### config.mk
export PLATFORM = asap7
export DESIGN_NAME = cpu_mem_responder
export DESIGN_NICKNAME = d
export VERILOG_FILES = /design/src/rtl/cpu_mem_responder.sv
export SDC_FILE = /design/constraint.sdc
export NUM_CORES = 1
export LEC_CHECK = 0
export ABC_AREA = 0
export BUFFER_PORTS_ARGS = -buffer_cell BUFx4_ASAP7_75t_R
export CORE_MARGIN = 3
export CORE_UTILIZATION = 44
export CORNER = TC
export CTS_CLUSTER_DIAMETER = 40
export DETAILED_ROUTE_END_ITERATION = 8
export PLACE_DENSITY = 0.84
export RECOVER_POWER = 50
export SLEW_MARGIN = 15
export SYNTH_ARGS = -nofsm -noshare
export SYNTH_HDL_FRONTEND = slang
export SYNTH_SLANG_ARGS = --single-unit
### constraint.sdc
# times in ps, capacitances in fF
create_clock -name clk -period 320 [get_ports clk]
set_input_delay 64 -clock clk [delete_from_list [all_inputs] [get_ports clk]]
set_output_delay 64 -clock clk [all_outputs]
set_load 2 [all_outputs]
### src/rtl/cpu_mem_responder.sv
`default_nettype none
// ============================================================================
// Module   : cpu_mem_responder
// Brief    : Serialises single-cycle MIPS fetch and load/store onto one
//            single-port synchronous word RAM, stalling the CPU until done.
// Revision : 1.0 - initial release
// ============================================================================
module cpu_mem_responder #(
    parameter int dwidth = 32,
    parameter int awidth = 10
) (
    input  logic              clk,
    input  logic              reset,
    input  logic              if_req,
    input  logic [dwidth-1:0] if_addr,
    output logic [dwidth-1:0] if_rdata,
    input  logic              d_re,
    input  logic              d_we,
    input  logic [dwidth-1:0] d_addr,
    input  logic [dwidth-1:0] d_wdata,
    output logic [dwidth-1:0] d_rdata,
    output logic              stall,
    output logic              err,
    output logic              mem_en,
    output logic              mem_we,
    output logic [awidth-1:0] mem_addr,
    output logic [dwidth-1:0] mem_wdata,
    input  logic [dwidth-1:0] mem_rdata
);

    typedef enum logic [2:0] {
        IDLE    = 3'd0,
        D_WAIT  = 3'd1,
        I_ISSUE = 3'd2,
        I_WAIT  = 3'd3,
        DONE    = 3'd4
    } state_t;

    state_t            state_q, state_d;
    logic [dwidth-1:0] if_rdata_q, if_rdata_d;
    logic [dwidth-1:0] d_rdata_q, d_rdata_d;
    logic              err_q, err_d;

    logic              w_issue;
    logic              w_write;
    logic              w_use_daddr;
    logic              w_both_rw;
    logic              w_stall;
    logic [dwidth-1:0] w_issue_addr;
    logic              w_unused;

    always_comb begin
        state_d     = state_q;
        if_rdata_d  = if_rdata_q;
        d_rdata_d   = d_rdata_q;
        w_issue     = 1'b0;
        w_write     = 1'b0;
        w_use_daddr = 1'b0;
        w_both_rw   = 1'b0;
        w_stall     = 1'b1;

        case (state_q)
            IDLE: begin
                // Data goes first so a store-then-fetch sees the new word.
                if (d_we) begin
                    w_issue     = 1'b1;
                    w_write     = 1'b1;
                    w_use_daddr = 1'b1;
                    w_both_rw   = d_re;
                    state_d     = if_req ? I_ISSUE : DONE;
                end else if (d_re) begin
                    w_issue     = 1'b1;
                    w_use_daddr = 1'b1;
                    state_d     = D_WAIT;
                end else if (if_req) begin
                    w_issue = 1'b1;
                    state_d = I_WAIT;
                end else begin
                    w_stall = 1'b0;
                end
            end
            D_WAIT: begin
                d_rdata_d = mem_rdata;
                state_d   = if_req ? I_ISSUE : DONE;
            end
            I_ISSUE: begin
                w_issue = 1'b1;
                state_d = I_WAIT;
            end
            I_WAIT: begin
                if_rdata_d = mem_rdata;
                state_d    = DONE;
            end
            DONE: begin
                w_stall = 1'b0;
                state_d = IDLE;
            end
            default: begin
                w_stall = 1'b0;
                state_d = IDLE;
            end
        endcase

        w_issue_addr = w_use_daddr ? d_addr : if_addr;
        err_d        = err_q | (w_issue & ((w_issue_addr[1:0] != 2'b00) | w_both_rw));
    end

    always_ff @(posedge clk) begin
        if (reset) begin
            state_q    <= IDLE;
            if_rdata_q <= '0;
            d_rdata_q  <= '0;
            err_q      <= 1'b0;
        end else begin
            state_q    <= state_d;
            if_rdata_q <= if_rdata_d;
            d_rdata_q  <= d_rdata_d;
            err_q      <= err_d;
        end
    end

    // Reset gates the RAM strobes so a reset cycle can never write.
    assign mem_en    = w_issue & ~reset;
    assign mem_we    = w_write & ~reset;
    assign stall     = w_stall & ~reset;
    assign mem_addr  = w_issue_addr[awidth+1:2];
    assign mem_wdata = d_wdata;
    assign if_rdata  = if_rdata_q;
    assign d_rdata   = d_rdata_q;
    assign err       = err_q;

    assign w_unused = ^w_issue_addr[dwidth-1:awidth+2];

endmodule
`default_nettype wire

### asap7_excerpts/config.mk
# From asap7/config.mk (excerpt)
# The design's config.mk overrides what is set with ?=.
export DONT_USE_CELLS          = *x1p*_ASAP7* *xp*_ASAP7*
export DONT_USE_CELLS          += SDF* ICG*
export IO_PLACER_H             ?= M4
export IO_PLACER_V             ?= M5
export MIN_ROUTING_LAYER       ?= M2
export MIN_CLK_ROUTING_LAYER   ?= M4
export MAX_ROUTING_LAYER       ?= M7
### asap7_excerpts/tech.lef
# From asap7/lef/asap7_tech_1x_201209.lef (excerpt)
LAYER M1
  TYPE ROUTING ;
  DIRECTION VERTICAL ;
  PITCH 0.036 ;
  WIDTH 0.018 ;
END M1
LAYER M2
  TYPE ROUTING ;
  DIRECTION HORIZONTAL ;
  WIDTH 0.018 ;
  PITCH 0.045 0.036 ;
END M2
LAYER M3
  TYPE ROUTING ;
  DIRECTION VERTICAL ;
  PITCH 0.036 ;
  WIDTH 0.018 ;
END M3
LAYER M4
  TYPE ROUTING ;
  DIRECTION HORIZONTAL ;
  PITCH 0.048 ;
  WIDTH 0.024 ;
END M4
LAYER M5
  TYPE ROUTING ;
  DIRECTION VERTICAL ;
  PITCH 0.048 ;
  WIDTH 0.024 ;
END M5
LAYER M6
  TYPE ROUTING ;
  DIRECTION HORIZONTAL ;
  PITCH 0.064 ;
  WIDTH 0.032 ;
END M6
LAYER M7
  TYPE ROUTING ;
  DIRECTION VERTICAL ;
  PITCH 0.064 ;
  WIDTH 0.032 ;
  TYPE ROUTING ;
  DIRECTION VERTICAL ;
END M7
# From asap7/lef/asap7sc7p5t_28_R_1x_220121a.lef (excerpt)
SITE asap7sc7p5t
  CLASS CORE ;
  SIZE 0.054 BY 0.270 ;
END asap7sc7p5t
### asap7_excerpts/setRC.tcl
# From asap7/setRC.tcl (excerpt)
# kohm/um and fF/um, for estimates until the routed wires are extracted.
set_layer_rc -layer M2 -resistance 4.62311E-02 -capacitance 1.84542E-01
set_layer_rc -layer M3 -resistance 3.63251E-02 -capacitance 1.53955E-01
set_layer_rc -layer M4 -resistance 2.03083E-02 -capacitance 1.89434E-01
set_layer_rc -layer M5 -resistance 1.93005E-02 -capacitance 1.71593E-01
set_layer_rc -layer M6 -resistance 1.18619E-02 -capacitance 1.76146E-01
set_layer_rc -layer M7 -resistance 1.25311E-02 -capacitance 1.47030E-01
set_wire_rc -signal -resistance 3.23151E-02 -capacitance 1.73323E-01
set_wire_rc -clock -resistance 5.13971E-02 -capacitance 1.44549E-01
### asap7_excerpts/cells.lib
/* Excerpt of the cell library that the flow read, with its values unchanged. It holds, for a
   selection of cell families, the type with the most total area after synthesis of run 1. It also
   covers part of the worst setup path after synthesis of run 1. Delay tables are given for some
   arcs of that path, cut to the rows and columns near its slews and loads. Of an arc's conditions,
   only those that set its delay on the path are kept. Further tables are examples, with their first
   few index points only. Units and nominal conditions, the same in each file, are given once.
   Everything else is left out. */
/* asap7/lib/NLDM/asap7sc7p5t_AO_RVT_TT_nldm_211120.lib.gz */
library (asap7sc7p5t_AO_RVT_TT_nldm_211120) {
  delay_model : table_lookup;
  capacitive_load_unit (1,ff);
  leakage_power_unit : "1pW";
  time_unit : "1ps";
  voltage_unit : "1V";
  input_threshold_pct_fall : 50;
  input_threshold_pct_rise : 50;
  nom_temperature : 25;
  nom_voltage : 0.7;
  output_threshold_pct_fall : 50;
  output_threshold_pct_rise : 50;
  slew_lower_threshold_pct_fall : 10;
  slew_lower_threshold_pct_rise : 10;
  slew_upper_threshold_pct_fall : 90;
  slew_upper_threshold_pct_rise : 90;
  operating_conditions (PVT_0P7V_25C) {
    process : 1;
    temperature : 25;
    voltage : 0.7;
  }
  lu_table_template (delay_template_7x7_x1) {
    variable_1 : input_net_transition;
    variable_2 : total_output_net_capacitance;
  }
  cell (AO21x1_ASAP7_75t_R) {
    area : 0.08748;
    pin (Y) {
      direction : output;
      function : "(A1 * A2) + (B)";
      max_capacitance : 46.08;
      timing () {
        related_pin : "B";
        timing_sense : positive_unate;
        timing_type : combinational;
        when : "(!A1 * A2)";
        cell_rise (delay_template_7x7_x1) {
          index_1 ("5, 10");
          index_2 ("1.44, 2.88");
          values ( \
            "16.8361, 22.6744", \
            "18.6053, 24.4576" \
          );
        }
      }
    }
    pin (A1) {
      direction : input;
      capacitance : 0.556025;
    }
    pin (A2) {
      direction : input;
      capacitance : 0.57002;
    }
    pin (B) {
      direction : input;
      capacitance : 0.570737;
    }
  }
}
/* asap7/lib/NLDM/asap7sc7p5t_INVBUF_RVT_TT_nldm_220122.lib.gz */
library (asap7sc7p5t_INVBUF_RVT_TT_nldm_211120) {
  lu_table_template (delay_template_7x7_x1) {
    variable_1 : input_net_transition;
    variable_2 : total_output_net_capacitance;
  }
  cell (BUFx2_ASAP7_75t_R) {
    area : 0.0729;
    pin (Y) {
      direction : output;
      function : "A";
      max_capacitance : 92.16;
      timing () {
        related_pin : "A";
        timing_sense : positive_unate;
        timing_type : combinational;
        cell_rise (delay_template_7x7_x1) {
          index_1 ("10, 20");
          index_2 ("2.88, 5.76");
          values ( \
            "22.2233, 28.3809", \
            "25.515, 31.5351" \
          );
        }
      }
    }
    pin (A) {
      direction : input;
      capacitance : 0.534279;
    }
  }
}
/* asap7/lib/NLDM/asap7sc7p5t_OA_RVT_TT_nldm_211120.lib.gz */
library (asap7sc7p5t_OA_RVT_TT_nldm_211120) {
  power_lut_template (power_template_7x7_x1) {
    variable_1 : input_transition_time;
    variable_2 : total_output_net_capacitance;
  }
  cell (OA211x2_ASAP7_75t_R) {
    area : 0.11664;
    leakage_power () {
      value : 158.446;
    }
    pin (Y) {
      direction : output;
      function : "(A1 * B * C) + (A2 * B * C)";
      max_capacitance : 92.16;
      internal_power () {
        related_pin : "C";
        when : "(!A1 * A2 * B)";
        rise_power (power_template_7x7_x1) {
          index_1 ("5, 10");
          index_2 ("1.44, 2.88");
          values ( \
            "0.182451, 0.188444", \
            "0.18054, 0.186668" \
          );
        }
      }
    }
    pin (A1) {
      direction : input;
      capacitance : 0.488092;
    }
    pin (A2) {
      direction : input;
      capacitance : 0.516908;
    }
    pin (B) {
      direction : input;
      capacitance : 0.393812;
    }
    pin (C) {
      direction : input;
      capacitance : 0.404454;
    }
  }
}
/* asap7/lib/NLDM/asap7sc7p5t_SEQ_RVT_TT_nldm_220123.lib */
library (asap7sc7p5t_SEQ_RVT_TT_nldm_220123) {
  lu_table_template (delay_template_7x7) {
    variable_1 : input_net_transition;
    variable_2 : total_output_net_capacitance;
  }
  power_lut_template (passive_power_template_7x1) {
    variable_1 : input_transition_time;
  }
  cell (DFFHQNx1_ASAP7_75t_R) {
    area : 0.2916;
    leakage_power () {
      value : 229.737;
    }
    pin (QN) {
      direction : output;
      function : "IQN";
      max_capacitance : 46.08;
      timing () {
        related_pin : "CLK";
        timing_sense : non_unate;
        timing_type : rising_edge;
        cell_rise (delay_template_7x7) {
          index_1 ("5, 10");
          index_2 ("2.88, 5.76");
          values ( \
            "59.6949, 73.0025", \
            "61.4278, 74.7336" \
          );
        }
      }
    }
    pin (CLK) {
      direction : input;
      capacitance : 0.474736;
      internal_power () {
        when : "(!D * !QN)";
        fall_power (passive_power_template_7x1) {
          index_1 ("5, 10, 20");
          values ( \
            "0.573837, 0.570405, 0.564506" \
          );
        }
      }
    }
    pin (D) {
      direction : input;
      capacitance : 0.558822;
    }
    ff (IQN,IQNN) {
      clocked_on : "CLK";
      next_state : "!D";
    }
  }
}
/* asap7/lib/NLDM/asap7sc7p5t_SIMPLE_RVT_TT_nldm_211120.lib.gz */
library (asap7sc7p5t_SIMPLE_RVT_TT_nldm_211120) {
  lu_table_template (delay_template_7x7_x1) {
    variable_1 : input_net_transition;
    variable_2 : total_output_net_capacitance;
  }
  cell (AND2x2_ASAP7_75t_R) {
    area : 0.08748;
    pin (Y) {
      direction : output;
      function : "(A * B)";
      max_capacitance : 92.16;
      timing () {
        related_pin : "B";
        timing_sense : positive_unate;
        timing_type : combinational;
        cell_rise (delay_template_7x7_x1) {
          index_1 ("20, 40");
          index_2 ("1.44, 2.88");
          values ( \
            "24.0901, 27.6689", \
            "29.1856, 32.8519" \
          );
        }
      }
    }
    pin (A) {
      direction : input;
      capacitance : 0.483326;
    }
    pin (B) {
      direction : input;
      capacitance : 0.526322;
    }
  }
  cell (NAND2x1_ASAP7_75t_R) {
    area : 0.08748;
    leakage_power () {
      value : 91.2355;
    }
    pin (Y) {
      direction : output;
      function : "(!A) + (!B)";
      max_capacitance : 46.08;
    }
    pin (A) {
      direction : input;
      capacitance : 0.990183;
    }
    pin (B) {
      direction : input;
      capacitance : 0.990331;
    }
  }
}
# Word level (Yosys, flattened, before mapping)
# Index checks and enable logic that the tools add are counted.
# classes
n_eq_ne	4
n_mux	18
bitwise	7
n_reduce_logical	3
# ops
operator	n
two-way mux 12 bit	1
two-way mux 3 bit	4
one-hot mux 3 bit (4 select lines)	1
two-way mux 1 bit	10
equality test 3 x 2 -> 1 bit, second input constant	2
AND 1 bit	4
inequality test 4 bit, second input constant	1
one-hot mux 1 bit (2 select lines)	2
equality test 3 x 1 -> 1 bit, second input constant	1
logical NOT 3 bit	1
OR reduction 3 bit	1
OR 1 bit	2
nonzero test 2 bit	1
NOT 1 bit	1
# totals
regBits	68
inputBits	133
output_inout_bits	110
elab_cells	36

# Longest topological paths before layout
# Gate-level depths: netlist of run 1.
# depth
depth_word	8
depth_mapped	7
depth_no_buf	4

# Least setup slack after synthesis of run 1
# Ideal clock, no wire load.
# synth_path
path_type	register -> output
startpoint	register state_q[1]
endpoint	output port mem_addr[0]
t_arrival_ps	195.1
required_ps	256.0
setup_slack_ps	60.9
path_stages_with_launch	6
n_path_buf	1
cell_sequence	DFFHQNx1 -> OA21x2 -> AND3x1 -> BUFx2 -> AND2x2 -> AO21x1
# synth_between
elab_chain_len	3
# synth_rtl
element	line_no	rtl
start: declaration	39	state_t state_q, state_d;
start signal: assignment	115	state_q <= state_d;
logical NOT 3 bit	62	case (state_q)
two-way mux 1 bit	62	
two-way mux 12 bit	104	w_issue_addr = w_use_daddr ? d_addr : if_addr;
end: declaration	26	output logic [awidth-1:0] mem_addr,
# No other way between the ends.

# Worst setup path in the final report of run 1
# layout_path
startpoint	register state_q[1]
endpoint	output port mem_addr[4]
# The elaborated chain is that of the path after synthesis.

# Cells and area after synthesis of run 1, for the excerpt's cell types
# synth_cells_by_type
lib_cell	n	area_um2
DFFHQNx1	68	19.829
OA211x2	64	7.465
NAND2x1	67	5.861
BUFx2	41	2.989
AND2x2	13	1.137
AO21x1	11	0.962
other types (17)	102	7.465
all cells	366	45.708

# Cell delays on the worst setup path before layout of run 1
# Ideal clock, no wire load.
# synth_path_start
path_type	register -> output
launch_clock_arrival_ps	0.0
# synth_arcs
lib_cell	pins	edges	in_slew_ps	fanout	load_fF	cell_delay_ps	out_arrival_ps
DFFHQNx1	CLK -> QN	rise -> rise	0.0	5	3.79	62.2	62.2
OA21x2	B -> Y	rise -> rise	44.7	3	2.38	32.4	94.6
AND3x1	C -> Y	rise -> rise	16.8	2	1.08	27.3	122.0
BUFx2	A -> Y	rise -> rise	15.9	10	5.26	29.2	151.1
AND2x2	B -> Y	rise -> rise	26.8	1	0.56	23.6	174.8
AO21x1	B -> Y	rise -> rise	8.5	1	2.00	20.4	195.1
# synth_path_end
t_arrival_ps	195.1
required_ps	256.0
setup_slack_ps	60.9

==> results of run 1 <==
## through the flow
stage / setup slack [ps] / cells / utilization (%) / area (um2) / hold slack (ps)
2_1_floorplan: 60.9 / 366 / - / 45.7 / 72.5
3_3_place_gp: 14.6 / 526 / 57.7 / 56.9 / 78.5
3_5_place_dp: 14.4 / 526 / 57.7 / 56.9 / 79.9
4_1_cts: -1.65 / 548 / 60.6 / 59.8 / 28.2
5_1_grt: -10.9 / 552 / 61.7 / 60.9 / 25.6
6_report: 0.923 / 552 / 61.7 / 60.9 / 32.3
## cell families after synthesis
kind of cell | Yosys count
AO/OA/AOI/OAI | 81
AND/OR/NAND/NOR | 91
buffers and inverters | 126
flip-flops | 68
## path summary, 6_finish.rpt
kind	start	endpoint	slack [ps]
worst min-delay path	if_req	state_q[2]	32
worst max register to register	state_q[1]	d_rdata[18]	45
worst min register to register	err	err	82
worst max-delay path	state_q[1]	mem_addr[4]	0.9
## flip-flops by register name (all words and copies together), names as in the netlist
register,flops
d_rdata,32
err,1
state_q,3
if_rdata,32
## worst register-to-register path, stage by stage, from the launching register on
cell      delay, ps
DFFHQNx1         61
BUFx3            25
INVx3             7
BUFx3            18
OR3x1            32
BUFx3            45
NAND2x1          43
OA211x2          30
## cells in the mapped netlist (all sizes together) (2+ instances only)
master,count
AND3,3
INV,69
NAND2,67
OR3,4
OA21,2
DFFHQN,68
OA211,64
AND2,13
BUF,57
AO21,11
## layout make-up
| cell class | count | area [um2] | share of cell area, % |
|---|---|---|---|
| inverters | 69 | 3.06 | 5.03 |
| well taps | 72 | 2.10 | 3.45 |
| repair buffers | 153 | 15.8 | 26.0 |
| flip-flops and latches | 68 | 19.8 | 32.5 |
| clock inverters | 1 | 0.0729 | 0.120 |
| multi-input cells | 174 | 18.2 | 29.9 |
| clock buffers | 15 | 1.81 | 2.97 |
## per-layer routing
metal	vias to the layer above	wire length [um]	share of wire, %
M7	-	0	0
M6	0	2	0.16
M5	16	136	11
M4	119	296	23
M3	223	462	37
M2	1738	364	29
M1	1356	-	-
## layout by cell type (no fill, tap or decap)
cell	n
AND2x2	9
AND2x4	4
AND3x1	2
AND3x4	2
AND4x1	1
AO21x1	11
AO22x1	1
AO32x1	1
AOI22x1	1
BUFx10	2
BUFx2	10
BUFx24	1
BUFx3	11
BUFx4	129
BUFx4f	9
BUFx6f	6
DFFHQNx1	68
INVx1	67
INVx2	1
INVx3	2
NAND2x1	66
NAND2x2	1
NAND3x2	2
NOR2x1	1
OA211x2	64
OA21x2	2
OAI21x1	1
OR3x1	4
OR4x1	1
## timing repair
action / in CTS / in global routing
pin swaps: 3 / 5
cloned: 1 / 1
setup buffers: 5 / 3
hold buffers: 0 / 0
gates resized for setup: 9 / 21
endpoints found under the setup margin: 12 / 13
## power by group through the flow
stage	clock network (mW)	logic [mW]	registers, mW
after global routing	0.198	0.210	0.299
after detailed placement	0	0.183	0.309
final	0.188	0.199	0.298
after floorplan	0	0.126	0.308
after global placement	0	0.181	0.309
after CTS	0.190	0.192	0.298
==> impl_results.md, run 1 <==
- Gr usage total: 5.65%
- Async SR Flop Fraction: 0%
- Mapped Cells: 366
- Remaining Overflow, GRT: 0
- FF-to-FF path depth: 7
- Share of layout cells above drive strength 1: 53.1%
- Req. time, crit path: 256 ps
- Fin Setup TNS: 0 ps
- Simple-gate share of the synthesized area: 17.6%
- CP max stage cell: DFFHQNx1
- Tmin final: 319 ps
- H-Tree Depth: 3
- Seq/Total Area, Yosys: 43.4%
- Critical Path Stages: 5
- Overall Power: 0.685 mW
- Max-slew violations: 0
- XOR/XNOR share of the synthesized area: 0%
- Diodes inserted: 0
- Switching Share: 27.2%
- DR iter-0 viols: 108
- Synthesized netlist net count: 499
- TritonCTS clock tree: built
- Clk_skew: 5.03 ps
- GRT busiest layer: M2
- Global placement routability congestion: 0.533
- Routed wire per std cell: 2.29 um
- Final HPWL DP: 996 um
- Class of the most critical hold timing path: input port to flip-flop
- Compound-gate portion of the synthesized area: 20.0%
- WL final: 1.26 mm
- Number of buffers added on ports: 138
- Leak: 63.0 nW
- M2 Resource Use GR: 8.99%
- Final Net Count: 608
- Worst Path Arrival: 255 ps
- Switching power: 0.186 mW
- GR Layer Usage M4: 7.17%
- Pre-Repair DR Iteration Count: 4
- Die ar.: 262 um2
- Post-synth top area share: 43.4%
- RSZ-0062 raised after global routing: yes
- Worst-Margin Slew: 120 ps
- Vias per cell: 6.25
- Worst setup EP type: output pin
- Die X: 16.2 um
- Core area: 98.7 um2
- Row cnt: 36
- Top cell family by delay on the critical path: flip-flops
- Maximum VDD drop: 4180 uV
- Worst hold stages: 3
- CP Class: flip-flop to output pin
- YS warnings: 1
- Combinational share of power: 29.1%
- Total CTS buffers: 9
- Clock Path Buffers: 2
- Worst-path fanout max: 6
- Clock Latency Late Sink: 62 ps
- CTS root buf: BUFx2
- First-pass GRT wire length: 1.85 mm
- Setup crit start kind: flip-flop
- Worst Path Buf+Inv: 1
- Max cap viols: 0
- Largest family of logic cells by synthesized area: compound AO/OA/AOI/OAI gates
- Ports: 243
- Die Ht: 16.2 um
- FILL cells: 508
- Synth unique cells: 23
- Clk sinks: 68
- Via count: 3452
- Clock transition at path regs: 32 ps
- Post-route DRC: 0
- Antenna Nets Post-Route: 0
- Top cells by area, synth: DFFHQNx1, OA211x2, NAND2x1, BUFx2, INVx1
- Pwr dens: 11200 nW/um2
- M3 Use GR: 8.59%
- Mean Syn Cell Area: 0.125 um2
- Critical path cell sequence: OA21x2 > AND3x4 > AND2x2 > AO21x1 > BUFx4
- Initial Utilization: 46.3%
- Final worst-path cycle share: 99.7%
- Adder-cell share of the synthesized area: 0%
- Vias in the first global route: 3319
- Largest net degree at the start of global routing: 65
- Area leader, netlist: DFFHQNx1
- Area grow syn2layout: 33.3%
- Power share of the sequential group: 43.5%
- Status: finished, final reports clean
- Hold Vio Cnt, Final: 0
- Seq cells post-synth: 68
- Worst stage delay on the critical path: 60 ps
- Post-Syn Area: 45.7 um2
- FMAX: 3130 MHz
- Int Pwr: 0.498 mW
- Slew margin rel.: 62.5%
- Clock group share of total power: 27.4%
- Setup-failing EPs final: 0
- Most used DFF post-synth: DFFHQNx1
Power figures use the tool's default switching activity.
==> run 2, diff against run 1 <==
Settings changed: BUFFER_PORTS_ARGS -buffer_cell BUFx4_ASAP7_75t_R to not set, CORE_UTILIZATION 44 to 57, DONT_BUFFER_PORTS set to 1, PLACE_DENSITY 0.84 to 0.77.
==> impl_results.md, run 2 (same netlist as run 1, synthesis figures left out) <==
- Status: finished, final reports clean (unchanged)
- Slew margin rel.: 66.4% (was 62.5%)
- Maximum VDD drop: 2460 uV (was 4180 uV)
- Pre-Repair DR Iteration Count: 3 (was 4)
- WL final: 1.07 mm (was 1.26 mm)
- Die Ht: 15.0 um (was 16.2 um)
- RSZ-0062 raised after global routing: yes (unchanged)
- Total CTS buffers: 9 (unchanged)
- Final Net Count: 462 (was 608)
- FMAX: 3200 MHz (was 3130 MHz)
- DR WL M3: 385 um (was 462 um)
- WL M4: 229 um (was 296 um)
- Int Pwr: 0.391 mW (was 0.498 mW)
- CP Class: flip-flop to output pin (unchanged)
- H-Tree Depth: 3 (unchanged)
- Setup-failing EPs final: 0 (unchanged)
- Row cnt: 32 (was 36)
- Switching power: 0.161 mW (was 0.186 mW)
- Number of buffers added on ports: 0 (was 138)
- DRT M2 WL: 283 um (was 364 um)
- TritonCTS clock tree: built (unchanged)
- Clock Latency Late Sink: 61 ps (was 62 ps)
- Cell area after layout: 44.2 um2 (was 60.9 um2)
- Antenna Nets Post-Route: 0 (unchanged)
- Placement Cell Area: 42.6 um2 (was 56.9 um2)
- First-pass GRT wire length: 1.55 mm (was 1.85 mm)
- Largest net degree at the start of global routing: 37 (was 65)
- Die ar.: 224 um2 (was 262 um2)
- Worst-Margin Slew: 107 ps (was 120 ps)
- Req. time, crit path: 256 ps (about the same)
- Core area: 77.0 um2 (was 98.7 um2)
- Switching Share: 29.2% (was 27.2%)
- Worst setup EP type: output pin (unchanged)
- Commonest non-fill, non-tap cell in the layout: INVx1 (was BUFx4)
- Setup crit start kind: flip-flop (unchanged)
- CTS root buf: BUFx2 (unchanged)
- Gr usage total: 5.61% (was 5.65%)
- Clk_skew: 5.22 ps (was 5.03 ps)
- Hold slack: 5.02 ps (was 32.3 ps)
- Clock transition at path regs: 30 ps (was 32 ps)
- Via count: 2820 (was 3452)
- Clock group share of total power: 25.0% (was 27.4%)
- Pwr dens: 12500 nW/um2 (was 11200 nW/um2)
- Max-slew violations: 0 (unchanged)
- Worst Path Arrival: 248 ps (was 255 ps)
- Commonest non-fill, non-tap cells in the layout: INVx1, NAND2x1, DFFHQNx1 (was BUFx4, DFFHQNx1, INVx1)
- Share of layout cells above drive strength 1: 32.2% (was 53.1%)
- Max cap viols: 0 (unchanged)
- DR iter-0 viols: 155 (was 108)
- Clock Path Buffers: 2 (unchanged)
- Ports: 243 (unchanged)
- Class of the most critical hold timing path: input port to flip-flop (unchanged)
- Die X: 15.0 um (was 16.2 um)
- Area grow syn2layout: -3.35% (was 33.3%)
- Global placement routability congestion: 0.527 (was 0.533)
- Hold Vio Cnt, Final: 0 (unchanged)
- Diodes inserted: 0 (unchanged)
- Vias in the first global route: 2689 (was 3319)
- Power share of the sequential group: 54.1% (was 43.5%)
- Routed wire per std cell: 2.71 um (was 2.29 um)
- Remaining Overflow, GRT: 0 (unchanged)
- Fin Setup TNS: 0 ps (unchanged)
- Leak: 37.9 nW (was 63.0 nW)
- CTS Hold Bufs: 0 (unchanged)
- Worst-path fanout max: 11 (was 6)
- Vias per cell: 7.12 (was 6.25)
- Initial Utilization: 59.4% (was 46.3%)
- Final HPWL DP: 853 um (was 996 um)
- Tmin final: 312 ps (was 319 ps)
- Clk sinks: 68 (unchanged)
- Combinational share of power: 20.9% (was 29.1%)
- Overall Power: 0.552 mW (was 0.685 mW)
- Final worst-path cycle share: 97.6% (was 99.7%)
- Post-route DRC: 0 (unchanged)
[run 2: timing repair]
item | 4_1_cts | 5_1_grt
setup endpoints to repair | 10 | 10
cloned | 0 | 0
resized for setup | 3 | 2
setup buffers | 1 | 1
[run 2: per-layer routing]
layer / global-route usage (%) / part of all wire [%]
M2: 8.68 / 26
M3: 8.23 / 36
M4: 6.43 / 21
M5: 5.15 / 16
M6: 0.213 / 0.19
M7: 0 / 0
[run 2: final cells by class]
class	instances	area (um2)
Sequential cell	68	19.8
Multi-Input combinational cell	172	17.4
Inverter	69	3.03
Clock inverter	1	0.0729
Tap cell	64	1.87
Timing Repair Buffer	9	0.846
Fill cell	412	32.8
Clock buffer	13	1.17
[run 2: power groups by stage]
| stage | registers [mW] | clock network (mW) | logic, mW |
|---|---|---|---|
| finish | 0.299 | 0.138 | 0.115 |
| global route | 0.300 | 0.149 | 0.123 |
| floorplan | 0.308 | 0 | 0.126 |
| detailed placement | 0.310 | 0 | 0.114 |
| CTS | 0.299 | 0.141 | 0.117 |
| global placement | 0.310 | 0 | 0.113 |
[run 2: through the flow]
stage	setup slack (ps)	utilization, %	std cells
after floorplan	60.9	-	366
after global placement	49.8	55.3	380
after detailed placement	47.9	55.3	380
after CTS	8.08	57.2	395
after global routing	-3.10	57.4	396
final	7.71	57.4	396
[run 2: path summary, 6_finish.rpt]
| kind | from | endpoint | slack, ps | depth (start not counted) |
|---|---|---|---|---|
| max reg2reg | state_q[0] | d_rdata[25] | 58 | 5 |
| min reg2reg | state_q[2] | state_q[2] | 81 | 1 |
| min | if_req | state_q[2] | 5 | 2 |
| max | state_q[1] | mem_addr[8] | 8 | 4 |
[run 2: worst max-delay path, cell delays in order, from the launching register on]
cell      delay [ps]
DFFHQNx1          67
OA21x2            30
AND3x4            36
AND2x2            23
AO21x2            29
==> run 3, diff against run 2 <==
Settings changed: RECOVER_POWER 50 to 100, SLEW_MARGIN 15 to not set.
==> impl_results.md, run 3 (same netlist as run 1, synthesis figures left out) <==
- Pre-Repair DR Iteration Count: 3 (unchanged)
- Setup crit start kind: flip-flop (unchanged)
- Remaining Overflow, GRT: 0 (unchanged)
- Worst-Margin Slew: 163 ps (was 107 ps)
- Final HPWL DP: 853 um (unchanged)
- DR iter-0 viols: 155 (unchanged)
- Antenna Nets Post-Route: 0 (unchanged)
- Core area: 77.0 um2 (unchanged)
- RSZ-0062 raised after global routing: yes (unchanged)
- Max cap viols: 0 (unchanged)
- Final worst-path cycle share: 97.6% (about the same)
- Diodes inserted: 0 (unchanged)
- Total CTS buffers: 9 (unchanged)
- Hold endpoint: state_q[2] (unchanged)
- Clock group share of total power: 25.0% (about the same)
- TritonCTS clock tree: built (unchanged)
- # placed instances: 380 (unchanged)
- Power share of the sequential group: 54.1% (about the same)
- Clock Latency Late Sink: 61 ps (about the same)
- Overall Power: 0.553 mW (was 0.552 mW)
- CP Class: flip-flop to output pin (unchanged)
- Initial Utilization: 59.4% (unchanged)
- Register area: 19.8 um2 (unchanged)
- Max-slew violations: 0 (unchanged)
- Area grow syn2layout: -3.60% (was -3.35%)
- Clk sinks: 68 (unchanged)
- Status: finished, final reports clean (unchanged)
- Clk_skew: 5.22 ps (about the same)
- Leak: 37.5 nW (was 37.9 nW)
- Pwr dens: 12500 nW/um2 (about the same)
- Worst stage delay on the critical path: 67 ps (about the same)
- Clock transition at path regs: 30 ps (about the same)
- Tmin final: 312 ps (about the same)
- Gr usage total: 5.61% (unchanged)
- Class of the most critical hold timing path: input port to flip-flop (unchanged)
- Vias in the first global route: 2689 (unchanged)
- Global placement routability congestion: 0.527 (unchanged)
- FF-to-FF path depth: 5 (unchanged)
- Clock Path Buffers: 2 (unchanged)
- Combinational share of power: 20.9% (about the same)
- Routed wire per std cell: 2.70 um (was 2.71 um)
- Worst hold stages: 2 (unchanged)
- Die Ht: 15.0 um (unchanged)
- Hold Vio Cnt, Final: 0 (unchanged)
- Largest net degree at the start of global routing: 37 (unchanged)
- Worst-path fanout max: 11 (unchanged)
- Hold_sp: if_req (unchanged)
- Commonest non-fill, non-tap cell in the layout: INVx1 (unchanged)
- Hold slack: 5.02 ps (about the same)
- CTS root buf: BUFx2 (unchanged)
- Row cnt: 32 (unchanged)
- Number of buffers added on ports: 0 (unchanged)
- Reg2reg end: if_rdata[22] (was d_rdata[25])
- Ports: 243 (unchanged)
- RR Startpoint: state_q[0] (unchanged)
- Setup-failing EPs final: 0 (unchanged)
- Int Pwr: 0.391 mW (about the same)
- Non-Filler Instances: 396 (unchanged)
- FMAX: 3200 MHz (about the same)
- Worst Path Buf+Inv: 0 (unchanged)
- Worst Path Arrival: 248 ps (about the same)
- CP max stage cell: DFFHQNx1 (unchanged)
- FILL cells: 412 (unchanged)
- Vias per cell: 7.11 (was 7.12)
- Final Net Count: 462 (unchanged)
- Share of layout cells above drive strength 1: 32.2% (unchanged)
- Switching power: 0.161 mW (about the same)
- H-Tree Depth: 3 (unchanged)
- CTS Hold Bufs: 0 (unchanged)
- Via count: 2816 (was 2820)
- Switching Share: 29.2% (about the same)
- Worst setup EP type: output pin (unchanged)
- First-pass GRT wire length: 1.55 mm (unchanged)
- R2R setup slack: 31 ps (was 58 ps)
- Die ar.: 224 um2 (unchanged)
- Req. time, crit path: 256 ps (about the same)
- Commonest non-fill, non-tap cells in the layout: INVx1, NAND2x1, DFFHQNx1 (unchanged)
- WL final: 1.07 mm (about the same)
- Maximum VDD drop: 2460 uV (about the same)
- Top cell family by delay on the critical path: flip-flops (unchanged)
- Die X: 15.0 um (unchanged)
- Critical path cell sequence: OA21x2 > AND3x4 > AND2x2 > AO21x2 (unchanged)
- Post-route DRC: 0 (unchanged)
- Slew margin rel.: 49.1% (was 66.4%)
- Multi-input gate area in the final layout: 17.4 um2 (unchanged)
## run 3: what timing repair did
| action | 4_1_cts | 5_1_grt |
|---|---|---|
| gates resized for setup | 3 | 2 |
| setup buffers | 1 | 1 |
| hold endpoints to repair | 0 | 0 |
| setup endpoints to repair | 10 | 10 |
| pin swaps | 0 | 0 |
## run 3: routing by layer
metal / share of wire [%] / wire length (um) / vias to the layer above / track usage, %
M1: - / - / 1060 / -
M2: 26 / 283 / 1358 / 8.68
M7: 0 / 0 / - / 0
M6: 0.19 / 2 / 0 / 0.213
M3: 36 / 384 / 236 / 8.23
M5: 16 / 172 / 14 / 5.15
M4: 21 / 229 / 148 / 6.43
## run 3: worst reg2reg max path, stage by stage (launching register included)
cell and delay (ps):
DFFHQNx1 67, BUFx3 35, OR3x1 34, BUFx2 65
NAND2x1 44, OA211x2 31
## run 3: layout make-up
class / count / share of cell area [%]
clock buffer: 13 / 2.65
sequential: 68 / 45.0
clock inverter: 1 / 0.165
timing repair buffer: 9 / 1.65
multi-input combinational: 172 / 39.4
tap: 64 / 4.24
inverter: 69 / 6.88
## run 3: how the worst max path moves through the flow
stage	slack, ps	cells after the start	startpoint	endpoint
5_1_grt	-3	4	state_q[1]	mem_addr[5]
3_3_place_gp	50	4	state_q[1]	mem_addr[2]
2_1_floorplan	61	5	state_q[1]	mem_addr[0]
3_5_place_dp	48	4	state_q[1]	mem_addr[4]
4_1_cts	8	4	state_q[1]	mem_addr[4]
6_report	8	4	state_q[1]	mem_addr[8]
## run 3: power groups by stage
| stage | Combinational, mW | Sequential (mW) | Clock (mW) |
|---|---|---|---|
| 2_1_floorplan | 0.126 | 0.308 | 0 |
| 3_3_place_gp | 0.113 | 0.310 | 0 |
| 3_5_place_dp | 0.114 | 0.310 | 0 |
| 4_1_cts | 0.117 | 0.299 | 0.141 |
| 5_1_grt | 0.123 | 0.300 | 0.149 |
| 6_report | 0.115 | 0.299 | 0.138 |
## run 3: metrics by stage
| stage | cell area [um2] | setup TNS (ps) | util, % | worst slack [ps] |
|---|---|---|---|---|
| 2_1_floorplan | 45.7 | 0 | - | 60.9 |
| 3_3_place_gp | 42.6 | 0 | 55.3 | 49.8 |
| 3_5_place_dp | 42.6 | 0 | 55.3 | 47.9 |
| 4_1_cts | 44.1 | 0 | 57.2 | 8.08 |
| 5_1_grt | 44.1 | -28.7 | 57.2 | -3.10 |
| 6_report | 44.1 | 0 | 57.2 | 7.71 |
